$ cat src/rtl/fifo_burst_ctrl.sv
// Burst sequencer for the camera-path pixel FIFO: writes the incoming stream,
// tracks fill level, and drains one framed burst per downstream grant.
module fifo_burst_ctrl #(
  parameter int DATA_W    = 8,
  parameter int DEPTH     = 1024,
  parameter int BURST_LEN = 16,
  parameter int LVL_W     = 11
) (
  input  logic              clk,
  input  logic              rst_n,
  input  logic              in_valid,
  input  logic [DATA_W-1:0] in_data,
  input  logic              in_flush,
  input  logic              in_clear,
  output logic              fifo_we,
  output logic [DATA_W-1:0] fifo_di,
  output logic              fifo_re,
  input  logic [DATA_W-1:0] fifo_do,
  input  logic              fifo_empty,
  input  logic              fifo_full,
  output logic              fifo_rst,
  output logic              burst_req,
  input  logic              burst_gnt,
  output logic              out_valid,
  output logic [DATA_W-1:0] out_data,
  output logic              out_last,
  output logic              out_eof,
  output logic [LVL_W-1:0]  level,
  output logic [15:0]       ovf_cnt,
  output logic              busy
);

  typedef enum logic [2:0] {
    S_IDLE, S_WAIT_GNT, S_READ, S_TAIL, S_CLEAR
  } state_t;

  localparam logic [LVL_W-1:0] ONE     = LVL_W'(1);
  localparam logic [LVL_W-1:0] BURST   = LVL_W'(BURST_LEN);
  localparam logic [LVL_W-1:0] DEPTH_L = LVL_W'(DEPTH);

  state_t             r_state, w_state_next;
  logic [LVL_W-1:0]   r_level, r_rd_cnt, r_blen;
  logic [15:0]        r_ovf_cnt;
  logic               r_flush_pend, r_is_flush;
  logic               r_out_valid, r_out_last;
  logic               r_clr_cnt, r_cool;
  logic               w_inc, w_rd_last, w_start, w_grant;

  assign fifo_we   = in_valid & ~fifo_full & (r_state != S_CLEAR);
  assign fifo_di   = in_data;
  assign fifo_re   = (r_state == S_READ) & ~fifo_empty;
  assign fifo_rst  = (r_state == S_CLEAR);
  assign burst_req = (r_state == S_WAIT_GNT);
  assign busy      = (r_state != S_IDLE);
  assign out_valid = r_out_valid;
  assign out_data  = fifo_do;
  assign out_last  = r_out_last;
  assign out_eof   = r_out_last & r_is_flush;
  assign level     = r_level;
  assign ovf_cnt   = r_ovf_cnt;

  // Level clamp keeps the counter inside 0..DEPTH even if fifo_full glitches.
  assign w_inc     = fifo_we & (r_level != DEPTH_L);
  assign w_rd_last = (r_state == S_READ) && (r_rd_cnt == r_blen - ONE);
  assign w_grant   = (r_state == S_WAIT_GNT) & burst_gnt;
  // r_cool holds off one IDLE cycle so consecutive bursts keep a 2-cycle gap.
  assign w_start   = ~r_cool & ((r_level >= BURST) |
                                (r_flush_pend & (r_level != '0)));

  always_ff @(posedge clk or negedge rst_n) begin
    if (!rst_n) r_state <= S_IDLE;
    else        r_state <= w_state_next;
  end

  always_comb begin
    // NOTE: default first so every path assigns w_state_next and no latch forms.
    w_state_next = r_state;
    if (in_clear) begin
      w_state_next = S_CLEAR;
    end else begin
      case (r_state)
        S_IDLE:     if (w_start)   w_state_next = S_WAIT_GNT;
        S_WAIT_GNT: if (burst_gnt) w_state_next = S_READ;
        S_READ:     if (w_rd_last) w_state_next = S_TAIL;
        S_TAIL:     w_state_next = S_IDLE;
        S_CLEAR:    if (r_clr_cnt) w_state_next = S_IDLE;
        default:    w_state_next = S_IDLE;
      endcase
    end
  end

  // NOTE: state registers use non-blocking assignments so every flop samples
  // the pre-edge values of the others, independent of statement order.
  always_ff @(posedge clk or negedge rst_n) begin
    if (!rst_n) begin
      r_level      <= '0;
      r_ovf_cnt    <= '0;
      r_flush_pend <= 1'b0;
      r_is_flush   <= 1'b0;
      r_rd_cnt     <= '0;
      r_blen       <= '0;
      r_out_valid  <= 1'b0;
      r_out_last   <= 1'b0;
      r_clr_cnt    <= 1'b0;
      r_cool       <= 1'b0;
    end else begin
      r_out_valid <= fifo_re & ~in_clear;
      r_out_last  <= w_rd_last & ~in_clear;
      r_cool      <= (r_state == S_TAIL);
      r_clr_cnt   <= ~in_clear & (r_state == S_CLEAR);

      if (in_clear)               r_level <= '0;
      else if (w_inc & ~fifo_re)  r_level <= r_level + ONE;
      else if (fifo_re & ~w_inc)  r_level <= r_level - ONE;

      if (in_clear)
        r_ovf_cnt <= '0;
      else if (in_valid & fifo_full & (r_state != S_CLEAR) & (r_ovf_cnt != 16'hFFFF))
        r_ovf_cnt <= r_ovf_cnt + 16'd1;

      // A new flush request wins over a same-cycle completion of the old one.
      if (in_clear)
        r_flush_pend <= 1'b0;
      else if (in_flush)
        r_flush_pend <= 1'b1;
      else if (((r_state == S_TAIL) & r_is_flush) |
               ((r_state == S_IDLE) & (r_level == '0)))
        r_flush_pend <= 1'b0;

      if (in_clear | w_grant)     r_rd_cnt <= '0;
      else if (r_state == S_READ) r_rd_cnt <= r_rd_cnt + ONE;

      if (in_clear | (r_state == S_TAIL)) begin
        r_is_flush <= 1'b0;
      end else if (w_grant) begin
        r_blen     <= (r_level >= BURST) ? BURST : r_level;
        r_is_flush <= (r_level < BURST);
      end
    end
  end

endmodule

$ cat config.mk
export PLATFORM = ihp-sg13g2
export DESIGN_NAME = fifo_burst_ctrl
export DESIGN_NICKNAME = d
export VERILOG_FILES = /design/src/rtl/fifo_burst_ctrl.sv
export SDC_FILE = /design/constraint.sdc
export NUM_CORES = 1
export LEC_CHECK = 0
export BUFFER_PORTS_ARGS = -buffer_cell sg13g2_buf_4
export CAP_MARGIN = 0
export CORE_MARGIN = 20
export CORE_UTILIZATION = 54
export CTS_CLUSTER_SIZE = 4
export DETAILED_ROUTE_END_ITERATION = 8
export PLACE_DENSITY = 0.88
export SETUP_SLACK_MARGIN = 0.4
export SYNTH_ARGS = -nofsm -noshare
export SYNTH_HDL_FRONTEND = slang
export SYNTH_SLANG_ARGS = --single-unit
$ cat constraint.sdc
create_clock -name clk -period 1.8 [get_ports clk]
set_clock_uncertainty 0.2 [all_clocks]
set_input_delay 0.09 -clock clk [delete_from_list [all_inputs] [get_ports clk]]
set_output_delay 0.09 -clock clk [all_outputs]
set_load 0.1 [all_outputs]
$ cat ihp-sg13g2_excerpts/config.mk
# From ihp-sg13g2/config.mk (excerpt)
# A value set with ?= is a default, which the design's own settings replace.
export DONT_USE_CELLS += \
sg13g2_lgcp_1 \
sg13g2_sighold \
sg13g2_slgcp_1 \
sg13g2_dfrbp_2
export MIN_ROUTING_LAYER    ?= Metal2
export MAX_ROUTING_LAYER    ?= Metal5
$ cat ihp-sg13g2_excerpts/tech.lef
# From ihp-sg13g2/lef/sg13g2_tech.lef (excerpt)
LAYER Metal2
  TYPE ROUTING ;
  DIRECTION VERTICAL ;
  PITCH 0.48 ;
  WIDTH 0.20 ;
END Metal2
LAYER Metal3
  TYPE ROUTING ;
  DIRECTION HORIZONTAL ;
  PITCH 0.42 ;
  WIDTH 0.20 ;
END Metal3
LAYER Metal4
  TYPE ROUTING ;
  DIRECTION VERTICAL ;
  PITCH 0.48 ;
  WIDTH 0.20 ;
END Metal4
LAYER Metal5
  TYPE ROUTING ;
  DIRECTION HORIZONTAL ;
  PITCH 0.42 ;
  WIDTH 0.20 ;
END Metal5
# From ihp-sg13g2/lef/sg13g2_stdcell.lef (excerpt)
SITE CoreSite
  CLASS CORE ;
  SIZE 0.48 BY 3.78 ;
END CoreSite
$ cat ihp-sg13g2_excerpts/setRC.tcl
# From ihp-sg13g2/setRC.tcl (excerpt)
# Resistance in kohm and capacitance in pF, per um of wire. Final timing uses extracted values instead.
set_layer_rc -layer Metal2 -resistance 2.53519E-03 -capacitance 1.69121E-04
set_layer_rc -layer Metal3 -resistance 1.54329E-03 -capacitance 1.82832E-04
set_layer_rc -layer Metal4 -resistance 6.31424E-04 -capacitance 1.66454E-04
set_layer_rc -layer Metal5 -resistance 6.84051E-04 -capacitance 8.57431E-05
set_wire_rc -signal -resistance 2.07259E-03 -capacitance 1.73072E-04
set_wire_rc -clock -resistance 2.48603E-03 -capacitance 1.44812E-04
$ cat ihp-sg13g2_excerpts/cells.lib
/* Parts of the Liberty data used for synthesis and timing (excerpt, values as in the source). It
   holds, for a selection of cell families, the type with the most total area after synthesis. Some
   cells of the worst setup path after layout are included. Some of that path's arcs have their
   delay table, with only the index points near the path's slews and loads. Of an arc's conditions,
   only those that set its delay on the path are kept. Further tables are examples, with their first
   few index points only. Other cells, attributes and tables are omitted. */
/* ihp-sg13g2/lib/sg13g2_stdcell_typ_1p20V_25C.lib */
library (sg13g2_stdcell_typ_1p20V_25C) {
  delay_model : table_lookup;
  capacitive_load_unit (1,pf);
  leakage_power_unit : "1pW";
  time_unit : "1ns";
  voltage_unit : "1V";
  nom_temperature : 25;
  nom_voltage : 1.2;
  operating_conditions (sg13g2_stdcell_typ_1p20V_25C) {
    process : 1;
    temperature : 25;
    voltage : 1.2;
  }
  power_lut_template (POWER_7x7ds1) {
    variable_1 : input_transition_time;
    variable_2 : total_output_net_capacitance;
  }
  lu_table_template (TIMING_DELAY_7x7ds1) {
    variable_1 : input_net_transition;
    variable_2 : total_output_net_capacitance;
  }
  power_lut_template (passive_POWER_7x1ds1) {
    variable_1 : input_transition_time;
  }
  cell (sg13g2_a21oi_2) {
    area : 14.5152;
    pin (Y) {
      direction : "output";
      function : "!((A1*A2)+B1)";
      max_capacitance : 0.6;
      timing () {
        related_pin : "B1";
        timing_sense : negative_unate;
        timing_type : combinational;
        when : "(A1 * !A2)";
        cell_rise (TIMING_DELAY_7x7ds1) {
          index_1 ("0.0186, 0.0966");
          index_2 ("0.001, 0.0468");
          values ( \
            "0.0401992, 0.177198", \
            "0.0660543, 0.212434" \
          );
        }
      }
    }
    pin (A1) {
      direction : "input";
      capacitance : 0.00581304;
    }
    pin (A2) {
      direction : "input";
      capacitance : 0.00608028;
    }
    pin (B1) {
      direction : "input";
      capacitance : 0.00564011;
    }
  }
  cell (sg13g2_and4_1) {
    area : 14.5152;
    pin (X) {
      direction : "output";
      function : "(A*B*C*D)";
      max_capacitance : 0.3;
      timing () {
        related_pin : "A";
        timing_sense : positive_unate;
        timing_type : combinational;
        cell_fall (TIMING_DELAY_7x7ds1) {
          index_1 ("0.0186, 0.0966, 0.174");
          index_2 ("0.001, 0.0234");
          values ( \
            "0.0635453, 0.120534", \
            "0.0992837, 0.157571", \
            "0.12202, 0.182192" \
          );
        }
      }
    }
    pin (A) {
      direction : "input";
      capacitance : 0.00236977;
    }
    pin (B) {
      direction : "input";
      capacitance : 0.00249579;
    }
    pin (C) {
      direction : "input";
      capacitance : 0.00249119;
    }
    pin (D) {
      direction : "input";
      capacitance : 0.00249915;
    }
  }
  cell (sg13g2_buf_1) {
    area : 7.2576;
    cell_leakage_power : 110.317;
    pin (X) {
      direction : "output";
      function : "A";
      max_capacitance : 0.3;
      timing () {
        related_pin : "A";
        timing_sense : positive_unate;
        timing_type : combinational;
        cell_fall (TIMING_DELAY_7x7ds1) {
          index_1 ("0.0186, 0.0966");
          index_2 ("0.001, 0.0234");
          values ( \
            "0.0526983, 0.107891", \
            "0.0854813, 0.142136" \
          );
        }
      }
    }
    pin (A) {
      direction : "input";
      capacitance : 0.00226339;
    }
  }
  cell (sg13g2_dfrbpq_1) {
    area : 48.9888;
    cell_leakage_power : 510.516;
    pin (Q) {
      direction : "output";
      function : "IQ";
      max_capacitance : 0.3;
    }
    pin (CLK) {
      direction : "input";
      capacitance : 0.00276968;
      internal_power () {
        rise_power (passive_POWER_7x1ds1) {
          index_1 ("0.0186, 0.0966");
          values ( \
            "0.0110468, 0.0106605" \
          );
        }
      }
    }
    pin (D) {
      direction : "input";
      capacitance : 0.00141962;
    }
    pin (RESET_B) {
      direction : "input";
      capacitance : 0.00508666;
    }
    ff (IQ,IQN) {
      clear : "RESET_B'";
      clocked_on : "CLK";
      next_state : "D";
    }
  }
  cell (sg13g2_dfrbpq_2) {
    area : 50.8032;
    pin (Q) {
      direction : "output";
      function : "IQ";
      max_capacitance : 0.6;
      timing () {
        related_pin : "CLK";
        timing_sense : non_unate;
        timing_type : rising_edge;
        cell_fall (TIMING_DELAY_7x7ds1) {
          index_1 ("0.0186, 0.0966");
          index_2 ("0.001, 0.0468");
          values ( \
            "0.166796, 0.229169", \
            "0.204373, 0.266674" \
          );
        }
      }
    }
    pin (CLK) {
      direction : "input";
      capacitance : 0.00277906;
    }
    pin (D) {
      direction : "input";
      capacitance : 0.00142328;
    }
    pin (RESET_B) {
      direction : "input";
      capacitance : 0.00513072;
    }
    ff (IQ,IQN) {
      clear : "RESET_B'";
      clocked_on : "CLK";
      next_state : "D";
    }
  }
  cell (sg13g2_nand2_1) {
    area : 7.2576;
    cell_leakage_power : 81.2456;
    pin (Y) {
      direction : "output";
      function : "!(A*B)";
      max_capacitance : 0.3;
    }
    pin (A) {
      direction : "input";
      capacitance : 0.00288593;
    }
    pin (B) {
      direction : "input";
      capacitance : 0.00297812;
    }
  }
  cell (sg13g2_nand4_1) {
    area : 10.8864;
    pin (Y) {
      direction : "output";
      function : "!(A*B*C*D)";
      max_capacitance : 0.3;
      timing () {
        related_pin : "C";
        timing_sense : negative_unate;
        timing_type : combinational;
        cell_fall (TIMING_DELAY_7x7ds1) {
          index_1 ("0.174, 0.3294");
          index_2 ("0.001, 0.0234");
          values ( \
            "0.122763, 0.31317", \
            "0.149237, 0.359991" \
          );
        }
      }
    }
    pin (A) {
      direction : "input";
      capacitance : 0.00287103;
    }
    pin (B) {
      direction : "input";
      capacitance : 0.00301034;
    }
    pin (C) {
      direction : "input";
      capacitance : 0.00302907;
    }
    pin (D) {
      direction : "input";
      capacitance : 0.00299934;
    }
  }
  cell (sg13g2_nor2_1) {
    area : 7.2576;
    cell_leakage_power : 82.9235;
    pin (Y) {
      direction : "output";
      function : "!(A+B)";
      max_capacitance : 0.3;
      timing () {
        related_pin : "B";
        timing_sense : negative_unate;
        timing_type : combinational;
        cell_fall (TIMING_DELAY_7x7ds1) {
          index_1 ("0.0186, 0.0966");
          index_2 ("0.001, 0.0234, 0.039");
          values ( \
            "0.0219387, 0.0737406, 0.108211", \
            "0.0431965, 0.119781, 0.157191" \
          );
        }
      }
      internal_power () {
        related_pin : "B";
        rise_power (POWER_7x7ds1) {
          index_1 ("0.0186, 0.0966, 0.174");
          index_2 ("0.001, 0.0234, 0.039");
          values ( \
            "0.00214703, 0.00254861, 0.00255102", \
            "0.00206685, 0.00230515, 0.00233929", \
            "0.00221496, 0.00228389, 0.00230219" \
          );
        }
      }
    }
    pin (A) {
      direction : "input";
      capacitance : 0.00304068;
    }
    pin (B) {
      direction : "input";
      capacitance : 0.00291906;
    }
  }
  cell (sg13g2_xor2_1) {
    area : 14.5152;
    cell_leakage_power : 184.817;
    pin (X) {
      direction : "output";
      function : "(A^B)";
      max_capacitance : 0.3;
    }
    pin (A) {
      direction : "input";
      capacitance : 0.00574527;
    }
    pin (B) {
      direction : "input";
      capacitance : 0.00513561;
    }
  }
}
# == Yosys cells after proc, flatten, opt, wreduce, memory -nomap -nowiden ==
# Cells that the tools add are included.
# totals
reg_bits,58
latchBits,0
ram_bits,0
mem_bits_ro,0
in_bits,24
output_inout_bits,51
word_cells,90
n_memories,0
# op_classes
n_addsub,5
multipliers,0
div_mod_pow,0
n_lt_le_gt_ge,2
n_eq_ne,12
shifts,0
mux,19
bitwise,29
n_reduce_logical,12
# ops
op,count
$mux 11,6
$mux 16,2
$add 11x1->11 const B,2
$sub 11x1->11 const B,2
$and 1x1->1,18
$add 16x1->16 const B,1
$ne 16x16->1 const B,1
$mux 3,5
$pmux 3 s4,1
$eq 11x11->1,1
$ge 11x5->1 const B,1
$logic_not 11->1,1
$lt 11x5->1 const B,1
$ne 11x11->1 const B,1
$reduce_bool 11->1,1
$ne 3x3->1 const B,3
$reduce_bool 3->1,3
$not 1->1,7
$eq 3x2->1 const B,2
$ne 3x2->1 const B,2
$reduce_bool 2->1,3
$mux 1,5
$or 1x1->1,4
$reduce_and 4->1,1
other kinds (5),5

# == Longest topological paths before layout ==
# depth
depth_word,9
mapped_depth,7
ltp_nobuf,7

# == Worst setup path before layout ==
# OpenSTA, ideal clock, no wires.
# synth_path
path_type,register to register
from,reg r_state[1]
to,"reg r_level[5], in the netlist level[5]"
setup_time_ns,0.118
arrival_ns,1.694
required_ns,1.482
setup_slack_ns,-0.212
path_stages_with_launch,7
path_buffers,0
synth_period_minus_slack_ns,2.012
cell_sequence,dfrbpq_1 > nor2_1 > a21oi_1 > and2_1 > and4_1 > or3_1 > and3_1
# synth_via
elab_chain_cells,6
elab_cells_between_ends,12
classes_between,2 x eq/ne; 2 x mux; 7 x bitwise; 1 x reduce/logical
# synth_rtl
item,line,rtl
"start, declared",41,"state_t r_state, w_state_next;"
"start signal, assigned",72,else r_state <= w_state_next;
$ne 3x3->1 *,49,assign fifo_we = in_valid & ~fifo_full & (r_state != S_CLEAR);
$and 1x1->1 *,49,
named net fifo_we,15,"output logic fifo_we,"
$and 1x1->1 *,63,assign w_inc = fifo_we & (r_level != DEPTH_L);
$and 1x1->1 / $not 1->1 (equally long branches),"113, 114",
$mux 11 / $and 1x1->1 (equally long branches),"113, 114",
$mux 11 / $reduce_bool 3->1 (equally long branches),-,
"end signal, assigned",113,else if (w_inc & ~fifo_re) r_level <= r_level + ONE;
"end signal, assigned",114,else if (fifo_re & ~w_inc) r_level <= r_level - ONE;
"end, declared",42,"logic [LVL_W-1:0] r_level, r_rd_cnt, r_blen;"
# Mark *: on every way through the listed nets, which the timed path passes. The rest lies on a longest branch.
# A chain may end at the register's enable or synchronous reset.

# == Worst setup path in the final report ==
# layout_path
from,"reg r_level[8], in the netlist level[8]"
to,"reg r_level[8], in the netlist level[8]"
# layout_via
elab_chain_cells,5
elab_cells_between_ends,11
classes_between,2 x add/sub; 1 x eq/ne; 3 x mux; 4 x bitwise; 1 x reduce/logical
# layout_rtl
item
"parallel branches: the longest is 5 deep, another holds $sub 11x1->11"
# Several ways; the timed one is not identified. The select of a mux whose other input is x is not followed.

# == Cells and area after synthesis, for the excerpt's cell types ==
# synth_cell_usage
lib_cell,count,area_um2
dfrbpq_1,52,2547.4
nor2_1,48,348.4
xor2_1,24,348.4
nand2_1,25,181.4
buf_1,24,174.2
nand4_1,10,108.9
and4_1,7,101.6
a21oi_2,1,14.5
other types (21),138,1407.7
all cells,329,5232.5

# == Cell delays on the worst setup path of the routed design ==
# With extracted wires. A load is pins plus wire; the timer also models wire resistance, so a delay can differ from the table's value at that load.
# layout_path_start
path_type,register to register
launch_clock_arrival_ns,0.2388
# layout_arcs
lib_cell,arc,edges,input_wire_delay_ns,input_slew_ns,fanout,load_pF,arc_delay_ns,out_arrival_ns
dfrbpq_2,CLK -> Q,rise -> fall,0.0000,0.0528,5,0.0222,0.2119,0.4507
nor4_2,A -> Y,fall -> rise,0.0004,0.0465,2,0.0208,0.2390,0.6901
nand4_1,C -> Y,rise -> fall,0.0003,0.2266,1,0.0120,0.2283,0.9188
buf_2,A -> X,fall -> fall,0.0002,0.1814,5,0.0261,0.1582,1.0772
buf_1,A -> X,fall -> fall,0.0003,0.0558,2,0.0172,0.1087,1.1862
and4_1,A -> X,fall -> fall,0.0003,0.0621,1,0.0121,0.1119,1.2984
a21oi_2,B1 -> Y,fall -> rise,0.0002,0.0497,1,0.0106,0.0799,1.3786
xor2_1,A -> X,rise -> rise,0.0002,0.0733,1,0.0056,0.1251,1.5038
nor2_1,B -> Y,rise -> fall,0.0001,0.0752,1,0.0035,0.0452,1.5490
# layout_capture
arrival_ns,1.5491
required_ns,1.7235
setup_slack_ns,0.1745

==> flow_metrics.tcl <==
set metrics [dict create \
    outcome "finished, final reports clean" \
    ant_nets 0 \
    whs_endpoint "r_state[2]" \
    ioPinCount 75 \
    path_clk_slew_ns 0.05 \
    rsz0062_at_grt "yes" \
    tap_cells 0 \
    grt_pass1_vias 2661 \
    place_congestion 0.514 \
    dp_hpwl_um 7360 \
    via_per_inst 6.46 \
    wl_metal2_um 6960 \
    wl_um 13300 \
    layout_min_cycle_time_ns 1.63 \
    drc 0 \
    worst-path-max-fanout 5 \
    cts_tree "built" \
    finalPower_w 0.00245 \
    rows 25 \
    rr_startpoint "level[8]" \
    relSlewSlack_pct 82.2 \
    power_per_cell_area_mw_per_mm2 351 \
    area_growth_pct 33.3 \
    r2r-end "level[8]" \
    core-area_mm2 0.00925 \
    portBuffers 42 \
    synth_area_mm2 0.00523 \
    insertion_delay_ns 0.24 \
    syn_avg_cell_area_um2 15.9 \
    syn_nets 353 \
    synth_cells 329 \
    grt_overflow_total 0 \
    synth_seq_cells 52 \
    grt_pass1_wl_um 17900 \
    hold_start "r_clr_cnt" \
    synthFlopType "dfrbpq_1" \
    drive_above_1_share_pct 28.4 \
    dr_wl_metal4_um 1300 \
    end_kind "flop" \
    critPathLaunchType "flop" \
    start_util_pct 56.5 \
    dieArea_mm2 0.0192 \
    ir_drop_mv 3.74 \
    p_leak_nw 199 \
    hold_viol_final 0 \
    reg2reg_depth 8 \
    fmax_ghz 0.615 \
    seq_area_frac_synth_pct 48.7 \
    wl_per_cell_um 28.8 \
    drv_fanout 0 \
    wl_metal3_um 4970 \
    numCtsBuffers 9 \
    ys_types 29 \
    drt_iter0_markers 302 \
    final.setup.tns_ns 0 \
    grt_max_degree 9 \
    ys_top_cells_by_area "dfrbpq_1, nor2_1, xor2_1" \
    diodes 0 \
    yosys.area.top_type_share_pct 48.7 \
    required_ns 1.72 \
    synth_area_leader_cell "dfrbpq_1" \
    setup_viol 0 \
    dieWidth_um 138 \
    hold_depth 1 \
    antenna_found_initial 0 \
    die_y_um 138 \
    nNetsFinal 480 \
    maxCapViolations 0 \
    root_buffer "buf_4" \
    firstDrtPassIters 4 \
    cts_buffer_depth 2 \
    criticalPathCategory "flop to flop" \
    grtUsageTotal_pct 8.18 \
    finalCritPeriodShare_pct 90.3 \
    r2r_setup_slack_ns 0.17 \
    cts.sinks 52 \
    synth_warnings 1 \
    htreeDepth 3 \
    min_path_type "flop to flop" \
    whs_ns 0.0841 \
    worst_pin_slew_ns 0.447 \
    vias 2978 \
    cp.arrival_ns 1.55 \
    slew_violations 0 \
]
critical path, stage by stage, from the launching register on:
cell and delay [ns]:
dfrbpq_2 0.21, nor4_2 0.24, nand4_1 0.23, buf_2 0.16
buf_1 0.11, and4_1 0.11, a21oi_2 0.08, xor2_1 0.13
nor2_1 0.05
repair_timing:
item,CTS,global route
setup buffers,27,29
endpoints found under the setup margin,18,43
hold buffers,22,0
cloned,0,0
hold endpoints to repair,44,0
gates resized for setup,7,24
pin swaps,10,32
cell usage in the layout, fill, tap and decap left out, types with 12 or more instances in the layout:
cell type	count
buf_1	63
buf_2	17
buf_4	51
dfrbpq_1	25
dfrbpq_2	27
dlygate4sd3_1	22
inv_1	16
nand2_1	22
nand3_1	18
nor2_1	42
o21ai_1	16
xnor2_1	12
xor2_1	24
stage by stage:
stage	cells	util [%]	area (um2)	worst slack, ns
CTS	432	71.9	6660	0.401
finish	461	75.4	6970	0.174
global route	461	75.4	6970	0.103
global placement	367	63.7	5900	0.265
detailed placement	367	63.7	5900	0.207
floorplan	329	-	5330	0.0459
worst max-delay path by stage:
stage / from / to / slack (ns) / depth (start not counted)
floorplan: level[0] / level[5] / 0.05 / 7
global route: level[8] / level[5] / 0.10 / 7
CTS: r_state[0] / level[9] / 0.40 / 7
detailed placement: ovf_cnt[0] / ovf_cnt[11] / 0.21 / 6
finish: level[8] / level[8] / 0.17 / 8
global placement: ovf_cnt[0] / ovf_cnt[11] / 0.27 / 6
power breakdown:
group	switching [W]	internal (W)
clock network	0.000274	0.000210
registers	0.0000136	0.00158
logic	0.000253	0.000112
sequential cells by signal, indices dropped and copies added, names as in the netlist:
name,flops
ovf_cnt,16
r_clr_cnt,1
r_rd_cnt,11
r_flush_pend,1
r_blen,5
out_valid,1
level,11
out_last,1
r_cool,1
r_state,3
r_is_flush,1
cells by family (layout without fill, tap and decap cells):
logic type	after synthesis	after routing	synth area share [%]
AND/OR/NAND/NOR	156	156	26.9
flip-flops	52	52	48.7
AO/OA/AOI/OAI	46	46	8.70
buffers and inverters	37	169	5.03
XOR/XNOR	36	36	9.99
multiplexers	2	2	0.694
routing by layer:
metal | part of all wire (%) | vias up | GRT usage, %
Metal1 | - | 1405 | -
Metal2 | 53 | 1386 | 22.9
Metal3 | 38 | 183 | 11.3
Metal4 | 9.8 | 4 | 0
Metal5 | 0.16 | - | 0
synth_stat cells, drive strengths merged (7+ instances only):
cell     n
a21oi   19
and2    10
and4     7
buf     25
dfrbpq  52
inv     12
nand2   26
nand3   18
nand4   10
nor2    48
nor2b    8
nor3    12
o21ai   16
xnor2   12
xor2    24
cell type report:
| type | count | area [um2] |
|---|---|---|
| timing repair buffer | 141 | 1560 |
| inverter | 12 | 65.3 |
| fill | 370 | 2280 |
| multi-input combinational | 240 | 2580 |
| clock buffer | 12 | 152 |
| sequential | 52 | 2600 |
| clock inverter | 4 | 21.8 |
Note: power is estimated with default switching activity, not from simulation.
